<file path="src/rtl/inv_share_arbiter.sv">
// inv_share_arbiter
//   Round-robin arbiter and sequencer that shares one registered W-bit
//   inverter datapath between N requesters. The winner's operand is latched
//   at grant and held for SETTLE cycles. Its complement is then returned on
//   dout, together with a one-cycle done pulse to that requester.
//
// Ports
//   clk    in   rising-edge clock
//   rst_n  in   asynchronous active-low reset
//   req    in   [N]   per-requester level request
//   din    in   [N*W] operands, requester r owns din[r*W +: W]
//   gnt    out  [N]   one-hot grant, registered
//   busy   out  high whenever the sequencer is not idle
//   done   out  [N]   one-hot, one-cycle result-valid pulse
//   dout   out  [W]   result register, holds until the next result
//
// state  | meaning
// IDLE   | waiting for any request, arbitrates from ptr
// SETTLE | operand held; counter runs down to zero
// DONE   | result valid and done pulsing; grant released on exit
module inv_share_arbiter #(
    parameter int N      = 4,
    parameter int W      = 8,
    parameter int SETTLE = 2
) (
    input  logic           clk,
    input  logic           rst_n,
    input  logic [N-1:0]   req,
    input  logic [N*W-1:0] din,
    output logic [N-1:0]   gnt,
    output logic           busy,
    output logic [N-1:0]   done,
    output logic [W-1:0]   dout
);

    localparam int PW = (N > 1) ? $clog2(N) : 1;
    localparam int CW = 4;

    typedef enum logic [1:0] {
        S_IDLE   = 2'd0,
        S_SETTLE = 2'd1,
        S_DONE   = 2'd2
    } state_e;

    state_e        state_q, state_d;
    logic [PW-1:0] ptr_q, ptr_d;
    logic [PW-1:0] win_q, win_d;
    logic [CW-1:0] cnt_q, cnt_d;
    logic [W-1:0]  opnd_q, opnd_d;
    logic [W-1:0]  dout_q, dout_d;
    logic [N-1:0]  gnt_q, gnt_d;
    logic [N-1:0]  done_q, done_d;

    logic          found;
    logic [PW-1:0] pick;
    logic [W-1:0]  slice [N];

    for (genvar r = 0; r < N; r++) begin : g_slice
        assign slice[r] = din[r*W +: W];
    end

    // Search ptr, ptr+1, ..., wrapping mod N; the first set request wins.
    always_comb begin : rr_pick
        logic [PW:0]   sum;
        logic [PW-1:0] idx;
        found = 1'b0;
        pick  = '0;
        sum   = '0;
        idx   = '0;
        for (int i = 0; i < N; i++) begin
            sum = {1'b0, ptr_q} + (PW+1)'(i);
            if (sum >= (PW+1)'(N)) begin
                sum = sum - (PW+1)'(N);
            end
            idx = sum[PW-1:0];
            if (!found && req[idx]) begin
                found = 1'b1;
                pick  = idx;
            end
        end
    end

    always_comb begin
        state_d = state_q;
        ptr_d   = ptr_q;
        win_d   = win_q;
        cnt_d   = cnt_q;
        opnd_d  = opnd_q;
        dout_d  = dout_q;
        gnt_d   = gnt_q;
        done_d  = '0;
        case (state_q)
            S_IDLE: begin
                if (found) begin
                    gnt_d       = '0;
                    gnt_d[pick] = 1'b1;
                    win_d       = pick;
                    opnd_d      = slice[pick];
                    // The counter holds the remaining settle cycles minus one,
                    // so the result lands exactly SETTLE edges after grant.
                    cnt_d       = CW'(SETTLE - 1);
                    state_d     = S_SETTLE;
                end
            end
            S_SETTLE: begin
                if (cnt_q == '0) begin
                    dout_d  = ~opnd_q;
                    done_d  = gnt_q;
                    state_d = S_DONE;
                end else begin
                    cnt_d = cnt_q - 1'b1;
                end
            end
            S_DONE: begin
                gnt_d   = '0;
                ptr_d   = (win_q == PW'(N - 1)) ? '0 : win_q + 1'b1;
                state_d = S_IDLE;
            end
            default: begin
                gnt_d   = '0;
                state_d = S_IDLE;
            end
        endcase
    end

    always_ff @(posedge clk or negedge rst_n) begin
        if (!rst_n) begin
            state_q <= S_IDLE;
            ptr_q   <= '0;
            win_q   <= '0;
            cnt_q   <= '0;
            opnd_q  <= '0;
            dout_q  <= '0;
            gnt_q   <= '0;
            done_q  <= '0;
        end else begin
            state_q <= state_d;
            ptr_q   <= ptr_d;
            win_q   <= win_d;
            cnt_q   <= cnt_d;
            opnd_q  <= opnd_d;
            dout_q  <= dout_d;
            gnt_q   <= gnt_d;
            done_q  <= done_d;
        end
    end

    assign gnt  = gnt_q;
    assign done = done_q;
    assign dout = dout_q;
    assign busy = (state_q != S_IDLE);

endmodule

</file>
<file path="config.mk">
export PLATFORM = ihp-sg13g2
export DESIGN_NAME = inv_share_arbiter
export DESIGN_NICKNAME = d
export VERILOG_FILES = /design/src/rtl/inv_share_arbiter.sv
export SDC_FILE = /design/constraint.sdc
export NUM_CORES = 1
export LEC_CHECK = 0
export BUFFER_PORTS_ARGS = -buffer_cell sg13g2_buf_1
export CORE_MARGIN = 20
export CORE_UTILIZATION = 45
export CTS_CLUSTER_DIAMETER = 60
export CTS_CLUSTER_SIZE = 5
export DETAILED_ROUTE_END_ITERATION = 8
export GPL_TIMING_DRIVEN = 0
export PLACE_DENSITY = 0.72
export SLEW_MARGIN = 20
export SYNTH_ARGS = -nofsm -noshare
export SYNTH_HDL_FRONTEND = slang
export SYNTH_SLANG_ARGS = --single-unit
</file>
<file path="constraint.sdc">
create_clock -name clk -period 2 [get_ports clk]
set_clock_uncertainty 0.1 [all_clocks]
set_input_delay 0.6 -clock clk [delete_from_list [all_inputs] [get_ports clk]]
set_output_delay 0.6 -clock clk [all_outputs]
set_load 0.03 [all_outputs]
</file>
# Word-level counts from Yosys, hierarchy flattened
# Cells that the tools add are included.
# totals
out_inout_bits,17
ram_bits,0
ff_bits,34
elab_cells,89
memories,0
inputBits,38
latchBits,0
rom_bits,0
# op_classes
mux,36
bitwise_logic,3
n_eq_ne,6
n_shift,0
order_cmp,11
div,0
add_sub_neg,9
n_reduce_logical,16
mul,0
# op_table
operator,count
2-bit 2-to-1 mux,11
4-bit 2-to-1 mux,5
8-bit binary-select mux with 2-bit select,1
8-bit 2-to-1 mux,2
4-bit one-hot mux with 2 select lines,2
2-bit by 3-bit less-than comparator with 1-bit output (second input constant),5
3-bit >= comparator (second input constant),4
1-bit 2-to-1 mux,9
1-bit binary-select mux with 2-bit select,4
8-bit NOT,1
2-bit AND reduction,4
2-bit by 1-bit subtractor with 2-bit output (second input constant),4
2-bit by 2-bit adder with 3-bit output (second input constant),2
2-bit != test (second input constant),3
2-bit == test (second input constant),2
1-bit logical AND,4
4-bit zero test,1
2-bit one-hot mux with 2 select lines,1
2-bit nonzero test,2
4-bit by 1-bit subtractor with 4-bit output (second input constant),1
2-bit by 1-bit adder with 3-bit output (second input constant),1
2-bit by 3-bit >= comparator with 1-bit output (second input constant),1
1-bit zero test,3
2-bit NOT with 3-bit output,1
7 further kinds,7

# Longest topological paths before layout
# Gate-level depths: netlist of the first run.
# logic_depth
word_depth,20
mapped_depth,7
depth_no_buf,6

# Worst setup path before layout of the first run
# No wires, ideal clock.
# synth_path
path_kind,input-to-reg
start,in req[0]
end,reg opnd_q[1]
required_time_ns,1.757
cell_stages,7
setup_slack_ns,0.546
n_path_buf,2
arrival_ns,1.211
setup_time_ns,0.143
path_cell_list,mux2_1 nand2_2 nand3_1 buf_8 buf_16 a22oi_1 a221oi_1
# synth_between
elab_chain_cells,16
word_cells_on_any_way,27
cone_classes,mux: 19; bitwise: 1; reduce/logical: 7
# synth_lines
element,line_no,rtl
from (decl),28,"input logic [N-1:0] req,"
1-bit binary-select mux with 2-bit select,76,if (!found && req[idx]) begin
1-bit 2-to-1 mux (implied by the code),76,
1-bit 2-to-1 mux,76,
1-bit zero test,76,
1-bit logical AND,76,
1-bit 2-to-1 mux,76,
1-bit zero test,76,
1-bit logical AND,76,
1-bit 2-to-1 mux,76,
1-bit zero test,76,
1-bit logical AND,76,
2-bit 2-to-1 mux,76,
2-bit NOT with 3-bit output (implied by the code),98,opnd_d = slice[pick];
8-bit binary-select mux with 2-bit select,98,
8-bit 2-to-1 mux (implied by the code) (2 in series),98,
to (signal assigned),141,opnd_q <= opnd_d;
to (decl),49,"logic [W-1:0] opnd_q, opnd_d;"
# Several ways; a longest one is shown, not always the timed one. The select of a mux whose other input is x is not followed.
# A chain may end at the register's enable or synchronous reset.

# Worst setup path after layout of the first run
# layout_path
start,in req[0]
end,reg opnd_q[2]
# The elaborated chain is that of the path after synthesis.

==> out/results.tsv, run 1 <==
stage	metric	value	unit
status	status	finished clean	
detailed_routing	wl_per_cell	23.76	um
power_and_ir_drop	power.leakage	189.9	nW
final_layout	diodes	0	
placement	dp_slack	-169.6	ps
global_routing	grt_max_degree	9	
timing	slew_headroom	0.8869	
logic_synthesis	syn_nets	213	
floorplanning	die_area	15030	sq um
timing	hold_viol	0	
logic_synthesis	avgSynthCellArea	17.54	sq um
logic_synthesis	synth_cells	175	
timing	tightest_slew	283.5	ps
final_layout	drive_above_1_share	0.08949	
logic_synthesis	synth_xor_area_frac	0.004729	
detailed_routing	firstDrtPassIters	4	
detailed_routing	drt.antenna.violating_nets	0	
clocking	cts_root_buf	buf_4	
timing	report.final.slew_viol_count	0	
clocking	postCtsHoldBufs	0	
logic_synthesis	synth_warnings	1	
final_layout	fin_nets	291	
logic_synthesis	synth_compound_area_frac	0.1766	
clocking	path_clk_slew	40	ps
floorplanning	dieHeight	122.6	um
logic_synthesis	synth-simple-area-share	0.2128	
detailed_routing	metal4_length	14	um
power_and_ir_drop	seqPwrFrac	0.526	
timing	fin_crit_sh	0.9328	
floorplanning	nWellTaps	0	
detailed_routing	top_layer	Metal4	
worst_setup_path	crit_top_cell	buf_1	
clocking	numCtsBuffers	9	
worst_setup_path	critical-path-slowest-cell	buf_1	
hold_path	hold_path.class	register to register	
power_and_ir_drop	combinationalPowerShare	0.351	
detailed_routing	via_count	1439	
timing	max_freq	0.5360	GHz
final_layout	area_delta_synth_final	21.22	%
global_routing	grt_overflow	0	
worst_setup_path	worstPathCellList	buf_1, mux2_1, nand2_2, buf_1, nand3_1, buf_8, buf_2, buf_16, buf_1, a22oi_1, a221oi_1	
worst_setup_path	critPathKind	input port to register	
timing	rsz0062_at_grt	false	
logic_synthesis	syn_area	3070	sq um
detailed_routing	drc_errors	0	
placement	dp_hpwl	4972	um
timing	post-route-min-period	1866	ps
detailed_routing	drt_iter0_drc	47	
clocking	htreeDepth	3	
final_layout	final-seq-area	1666	sq um
timing	drv_fanout	0	
logic_synthesis	seq_area_frac_synth	0.5427	
power_and_ir_drop	clkPwrFrac	0.123	
logic_synthesis	synth_seq_cells	34	
global_routing	grt_pass1_vias	1603	
placement	routabilityCongestion	0.6004	
global_routing	antenna_found_initial	0	
detailed_routing	metal2Wirelength	3101	um
floorplanning	initial_core_util	0.4712	
clocking	clock-sinks	34	
worst_setup_path	arrival	1840	ps
detailed_routing	via_per_inst	5.599	
floorplanning	die_w	122.6	um
placement	dp_cells	242	
clocking	cts_tree	done	
power_and_ir_drop	peakVddDrop	7034	uV
final_layout	num-fill-cells	381	
logic_synthesis	synth.distinct_cells	26	
power_and_ir_drop	p_switching	0.0008393	W
logic_synthesis	synth_comb_area_leader	simple AND/OR/NAND/NOR gates	
power_and_ir_drop	p_per_area	730.2	nW/um^2
final_layout	multi_input_area	1228	sq um
detailed_routing	route.metal3.wl	2990	um
floorplanning	io-pin-count	55	
clocking	cts_setup_buffers	0	
run	maxCapViolCount	0	
placement	io_buffers	54	
worst_setup_path	crit_required	1980	ps
logic_synthesis	synth.area.mux_share	0.005911	
timing	fin_ws	134.5	ps
global_routing	grt_usage	0.05911	
worst_setup_path	cp-start-kind	input port	
power_and_ir_drop	power_switching_share	0.3089	
timing	setup_viol	0	
floorplanning	num_rows	21	
clocking	post_cts_resized	0	
floorplanning	core-area	6516	sq um
power_and_ir_drop	intPower	0.001878	W
logic_synthesis	dominantRegCellSynth	dfrbpq_1	
worst_setup_path	worst_path_largest_cell_delay	170	ps
worst_setup_path	end_kind	register	
final_layout	stdcell_count	257	
global_routing	grt_pass1_wl	9900	um
clocking	clock_path_buffers	2	
detailed_routing	wl	6107	um
worst_setup_path	worstPathMaxFanout	8	
clocking	clock_latency	220	ps
## state kept, by name, summed over array words and instances, names as in the netlist
signal / count
gnt: 4
cnt_q: 4
win_q: 2
done: 4
opnd_q: 8
ptr_q: 2
dout: 8
state_q: 2
## synthesized netlist by cell type, types with 2 or more instances
cell      instances  area (sq um)
a21o_1            3         38.10
nand2_2           2         21.77
o21ai_1          19         172.4
a22oi_1          16         173.6
buf_2             4         36.29
and2_1           23         208.7
or2_1             4         36.29
nand2_1          19         137.9
nand3_1           3         27.22
a221oi_1          9         130.6
nor2b_1           3         27.22
nand2b_1          3         27.22
nor2_1           13         94.35
dfrbpq_1         34          1666
buf_8             2         47.17
inv_1             6         32.66
a21oi_1           3         27.22
## cell families (layout without fill, tap and decap cells)
| kind of cell | after synthesis | after routing |
|---|---|---|
| compound gates | 50 | 50 |
| xor+xnor | 1 | 1 |
| buf+inv | 14 | 96 |
| flops | 34 | 34 |
| mux | 1 | 1 |
| simple gates | 75 | 75 |
## worst max-delay path: cells and delay by family
kind                   cells  cell delay, ps
and+or+nand+nor            2             140
muxes                      1             130
buffers and inverters      6             710
AOI/OAI and AO/OA          2             240
## through the flow
step,instance area [sq um],power (W),util,TNS (ps),hold slack [ps]
6_report,3721,0.002717,0.5712,0,182.1
5_1_grt,3721,0.002883,0.5712,0,198.5
4_1_cts,3720,0.002729,0.5709,0,182.1
3_5_place_dp,3556,0.002395,0.5458,-958.3,169.6
3_3_place_gp,3462,0.002343,0.5313,0,162.2
2_1_floorplan,3070,0.002110,-,0,158.2
## routing by layer
layer	GRT usage	vias to the layer above
Metal2	0.1428	633
Metal5	0	-
Metal4	0	0
Metal3	0.09889	5
Metal1	-	801
## power by group through the flow
stage	registers [W]	logic (W)	clock network, W
floorplan	0.00152	0.000592	0
global route	0.00145	0.00106	0.000370
global placement	0.00144	0.000907	0
detailed placement	0.00144	0.000955	0
finish	0.00143	0.000955	0.000334
CTS	0.00143	0.000956	0.000341
## cell type report
type,count,area share
Multi-Input combinational cell,127,0.3301
Clock buffer,9,0.03510
Clock inverter,6,0.008776
Inverter,6,0.008776
Buffer,8,0.03852
Timing Repair Buffer,67,0.1312
Sequential cell,34,0.4476
## path summary, 6_finish.rpt
| kind | from | endpoint | slack, ps | cells after the start |
|---|---|---|---|---|
| worst max-delay path | req[0] | opnd_q[2] | 130 | 11 |
| worst min-delay path | opnd_q[0] | dout[0] | 180 | 1 |
| worst max register to register | ptr_q[1] | opnd_q[0] | 340 | 10 |
| worst min register to register | opnd_q[0] | dout[0] | 180 | 1 |
| max in group asynchronous | rst_n | state_q[1] | 620 | 4 |
| min in group asynchronous | rst_n | gnt[3] | 610 | 2 |
## cells in the final DEF (no fill, tap or decap), types with 3 or more instances in the layout
cell,n
a21o_1,3
a21oi_1,3
a221oi_1,9
a22oi_1,16
and2_1,23
buf_1,66
buf_2,5
buf_4,10
dfrbpq_1,34
inv_1,12
nand2_1,19
nand2b_1,3
nand3_1,3
nor2_1,13
nor2b_1,3
o21ai_1,19
or2_1,4
No activity file was read; power rests on OpenSTA's default activity.
==> run 2, diff against run 1 <==
Settings changed: CELL_PAD_IN_SITES_DETAIL_PLACEMENT from default to 0, CELL_PAD_IN_SITES_GLOBAL_PLACEMENT from default to 2, CORE_UTILIZATION 45 to 36, PLACE_DENSITY 0.72 to 0.86, SLEW_MARGIN 20 to 10.
==> run 2 against run 1 <==
Worst setup slack better by 23 ps. Global-route usage down 0.83 points. Clock power about the same. Cell count up 0.39%. Total power down 0.36%. Register-to-register slack about the same. Via count down 0.42%. Worst hold slack worse by 8.0 ps. Sequential power about the same. Critical path type unchanged. Largest power group unchanged. Highest routed layer unchanged.
==> out/results.tsv, run 2 (synthesis gave the netlist of run 1 again) <==
stage	metric	value	unit	change
detailed_routing	metal4_length	44	um	+210%
detailed_routing	wl_per_cell	23.90	um	+0.59%
global_routing	antenna_found_initial	0		unchanged
timing	slew_headroom	0.8859		-0.001000
worst_setup_path	worst_path_largest_cell_delay	150	ps	-20 ps
power_and_ir_drop	p_per_area	725.8	nW/um^2	-0.61%
timing	tightest_slew	286.0	ps	+2.509 ps
floorplanning	num_rows	23		+9.5%
timing	fin_crit_sh	0.9211		-0.01161
clocking	numCtsBuffers	9		unchanged
global_routing	grt_pass1_vias	1566		-2.3%
worst_setup_path	crit_buf_inv	6		unchanged
worst_setup_path	arrival	1820	ps	-20 ps
worst_setup_path	crit_required	1980	ps	about the same
worst_setup_path	end_kind	register		
floorplanning	core-area	8012	sq um	+23%
detailed_routing	via_per_inst	5.554		-0.80%
worst_setup_path	worstPathMaxFanout	8		unchanged
final_layout	diodes	0		unchanged
global_routing	grt_use_metal3	0.09266		-0.006232
worst_setup_path	critPathKind	input port to register		
floorplanning	die_w	132.3	um	+8.0%
timing	hold_viol	0		unchanged
clocking	clock_latency	220	ps	about the same
clocking	postCtsHoldBufs	0		unchanged
final_layout	final_cell_mix	buf_1, dfrbpq_1, and2_1		
hold_path	hold_path.class	register to register		
global_routing	grt_util_metal4	0		unchanged
power_and_ir_drop	peakVddDrop	3158	uV	-55%
detailed_routing	route.metal3.wl	3215	um	+7.5%
floorplanning	io-pin-count	55		unchanged
timing	report.final.slew_viol_count	0		unchanged
global_routing	grt_use_metal2	0.1125		-0.03028
run	maxCapViolCount	0		unchanged
clocking	cts_root_buf	buf_4		
detailed_routing	via_count	1433		-0.42%
final_layout	area_delta_synth_final	21.51	%	
clocking	cts_tree	done		
clocking	clock-sinks	34		unchanged
timing	fin_setup_tns	0	ps	unchanged
placement	io_buffers	54		unchanged
detailed_routing	firstDrtPassIters	5		+1
timing	drv_fanout	0		unchanged
global_routing	grt_usage	0.05080		-0.008313
worst_setup_path	worstPathCellList	buf_1, mux2_1, nand2_2, buf_1, nand3_1, buf_8, buf_2, buf_16, buf_2, a22oi_1, a221oi_1		
worst_setup_path	critical-path-slowest-cell	buf_1		
placement	routabilityCongestion	0.5587		-6.9%
status	status	finished clean		
power_and_ir_drop	power.leakage	279.1	nW	+47%
global_routing	grt_overflow	0		unchanged
clocking	htreeDepth	3		unchanged
detailed_routing	drt_iter0_drc	73		+55%
power_and_ir_drop	total_power	0.002707	W	-0.36%
final_layout	drive_above_1_share	0.09302		+0.003529
detailed_routing	drt.antenna.violating_nets	0		unchanged
timing	max_freq	0.5428	GHz	+1.3%
timing	post-route-min-period	1842	ps	-23.23 ps
detailed_routing	drc_errors	0		unchanged
clocking	clock_path_buffers	2		unchanged
clocking	path_clk_slew	40	ps	about the same
floorplanning	nWellTaps	0		unchanged
global_routing	grt_pass1_wl	9684	um	-2.2%
worst_setup_path	timing.critical_path.max_delay_family	buffers and inverters		
floorplanning	dieHeight	132.3	um	+8.0%
placement	dp_hpwl	5132	um	+3.2%
detailed_routing	metal2Wirelength	2907	um	-6.3%
worst_setup_path	cp-start-kind	input port		
detailed_routing	wl	6167	um	+0.98%
global_routing	grt_busiest_layer	Metal2		
global_routing	grt_max_degree	9		unchanged
final_layout	final_common_cell	buf_1		
timing	setup_viol	0		unchanged
floorplanning	initial_core_util	0.3832		-0.08803
floorplanning	die_area	17520	sq um	+17%
final_layout	fin_nets	292		+0.34%
timing	rsz0062_at_grt	false		
-- run 2: where the power goes --
part / switching, W / total (W) / internal [W]
clock: 0.000158 / 0.000332 / 0.000174
sequential: 0.000107 / 0.00142 / 0.00131
combinational: 0.000562 / 0.000954 / 0.000392
-- run 2: per-layer routing --
metal,vias to the layer above,part of all wire
Metal5,-,0
Metal2,616,0.47
Metal4,0,0.0071
Metal1,809,-
Metal3,8,0.52
-- run 2: final cells by class --
class | instances | area [sq um]
Buffer | 8 | 143.3
Clock buffer | 9 | 130.6
Clock inverter | 6 | 32.66
Fill cell | 515 | 4282
Inverter | 6 | 32.66
Multi-Input combinational cell | 127 | 1228
Sequential cell | 34 | 1666
Timing Repair Buffer | 68 | 497.1
-- run 2: worst paths after layout --
| kind | from | to | slack [ps] | depth (start not counted) |
|---|---|---|---|---|
| worst min register to register | opnd_q[3] | dout[3] | 170 | 1 |
| worst max-delay path | req[0] | opnd_q[2] | 160 | 11 |
| worst min-delay path | opnd_q[3] | dout[3] | 170 | 1 |
| worst max register to register | ptr_q[1] | opnd_q[2] | 350 | 10 |
| max in group asynchronous | rst_n | win_q[1] | 930 | 3 |
| min in group asynchronous | rst_n | dout[5] | 750 | 3 |
-- run 2: repair_timing --
item / in CTS / in global routing
endpoints found under the hold margin: 0 / 0
setup endpoints to repair: 0 / 5
resized for setup: 0 / 2
setup buffers: 0 / 0
-- run 2: worst reg2reg max path, stage delays in order (launching register included) --
cell and delay (ps):
dfrbpq_1 230, mux2_1 190, nand2_2 50, buf_1 150
nand3_1 140, buf_8 110, buf_2 130, buf_16 100
buf_2 120, a22oi_1 110, a221oi_1 80
-- run 2: through the flow --
stage / setup WS, ps / cell area (sq um) / cells / util / hold WS, ps
2_1_floorplan: 545.9 / 3070 / 175 / - / 158.2
3_3_place_gp: 267.8 / 3462 / 229 / 0.4321 / 163.3
3_5_place_dp: -213.3 / 3563 / 243 / 0.4447 / 165.9
4_1_cts: 2.027 / 3727 / 258 / 0.4651 / 174.7
5_1_grt: 57.98 / 3730 / 258 / 0.4656 / 183.7
6_report: 157.7 / 3730 / 258 / 0.4656 / 174.1
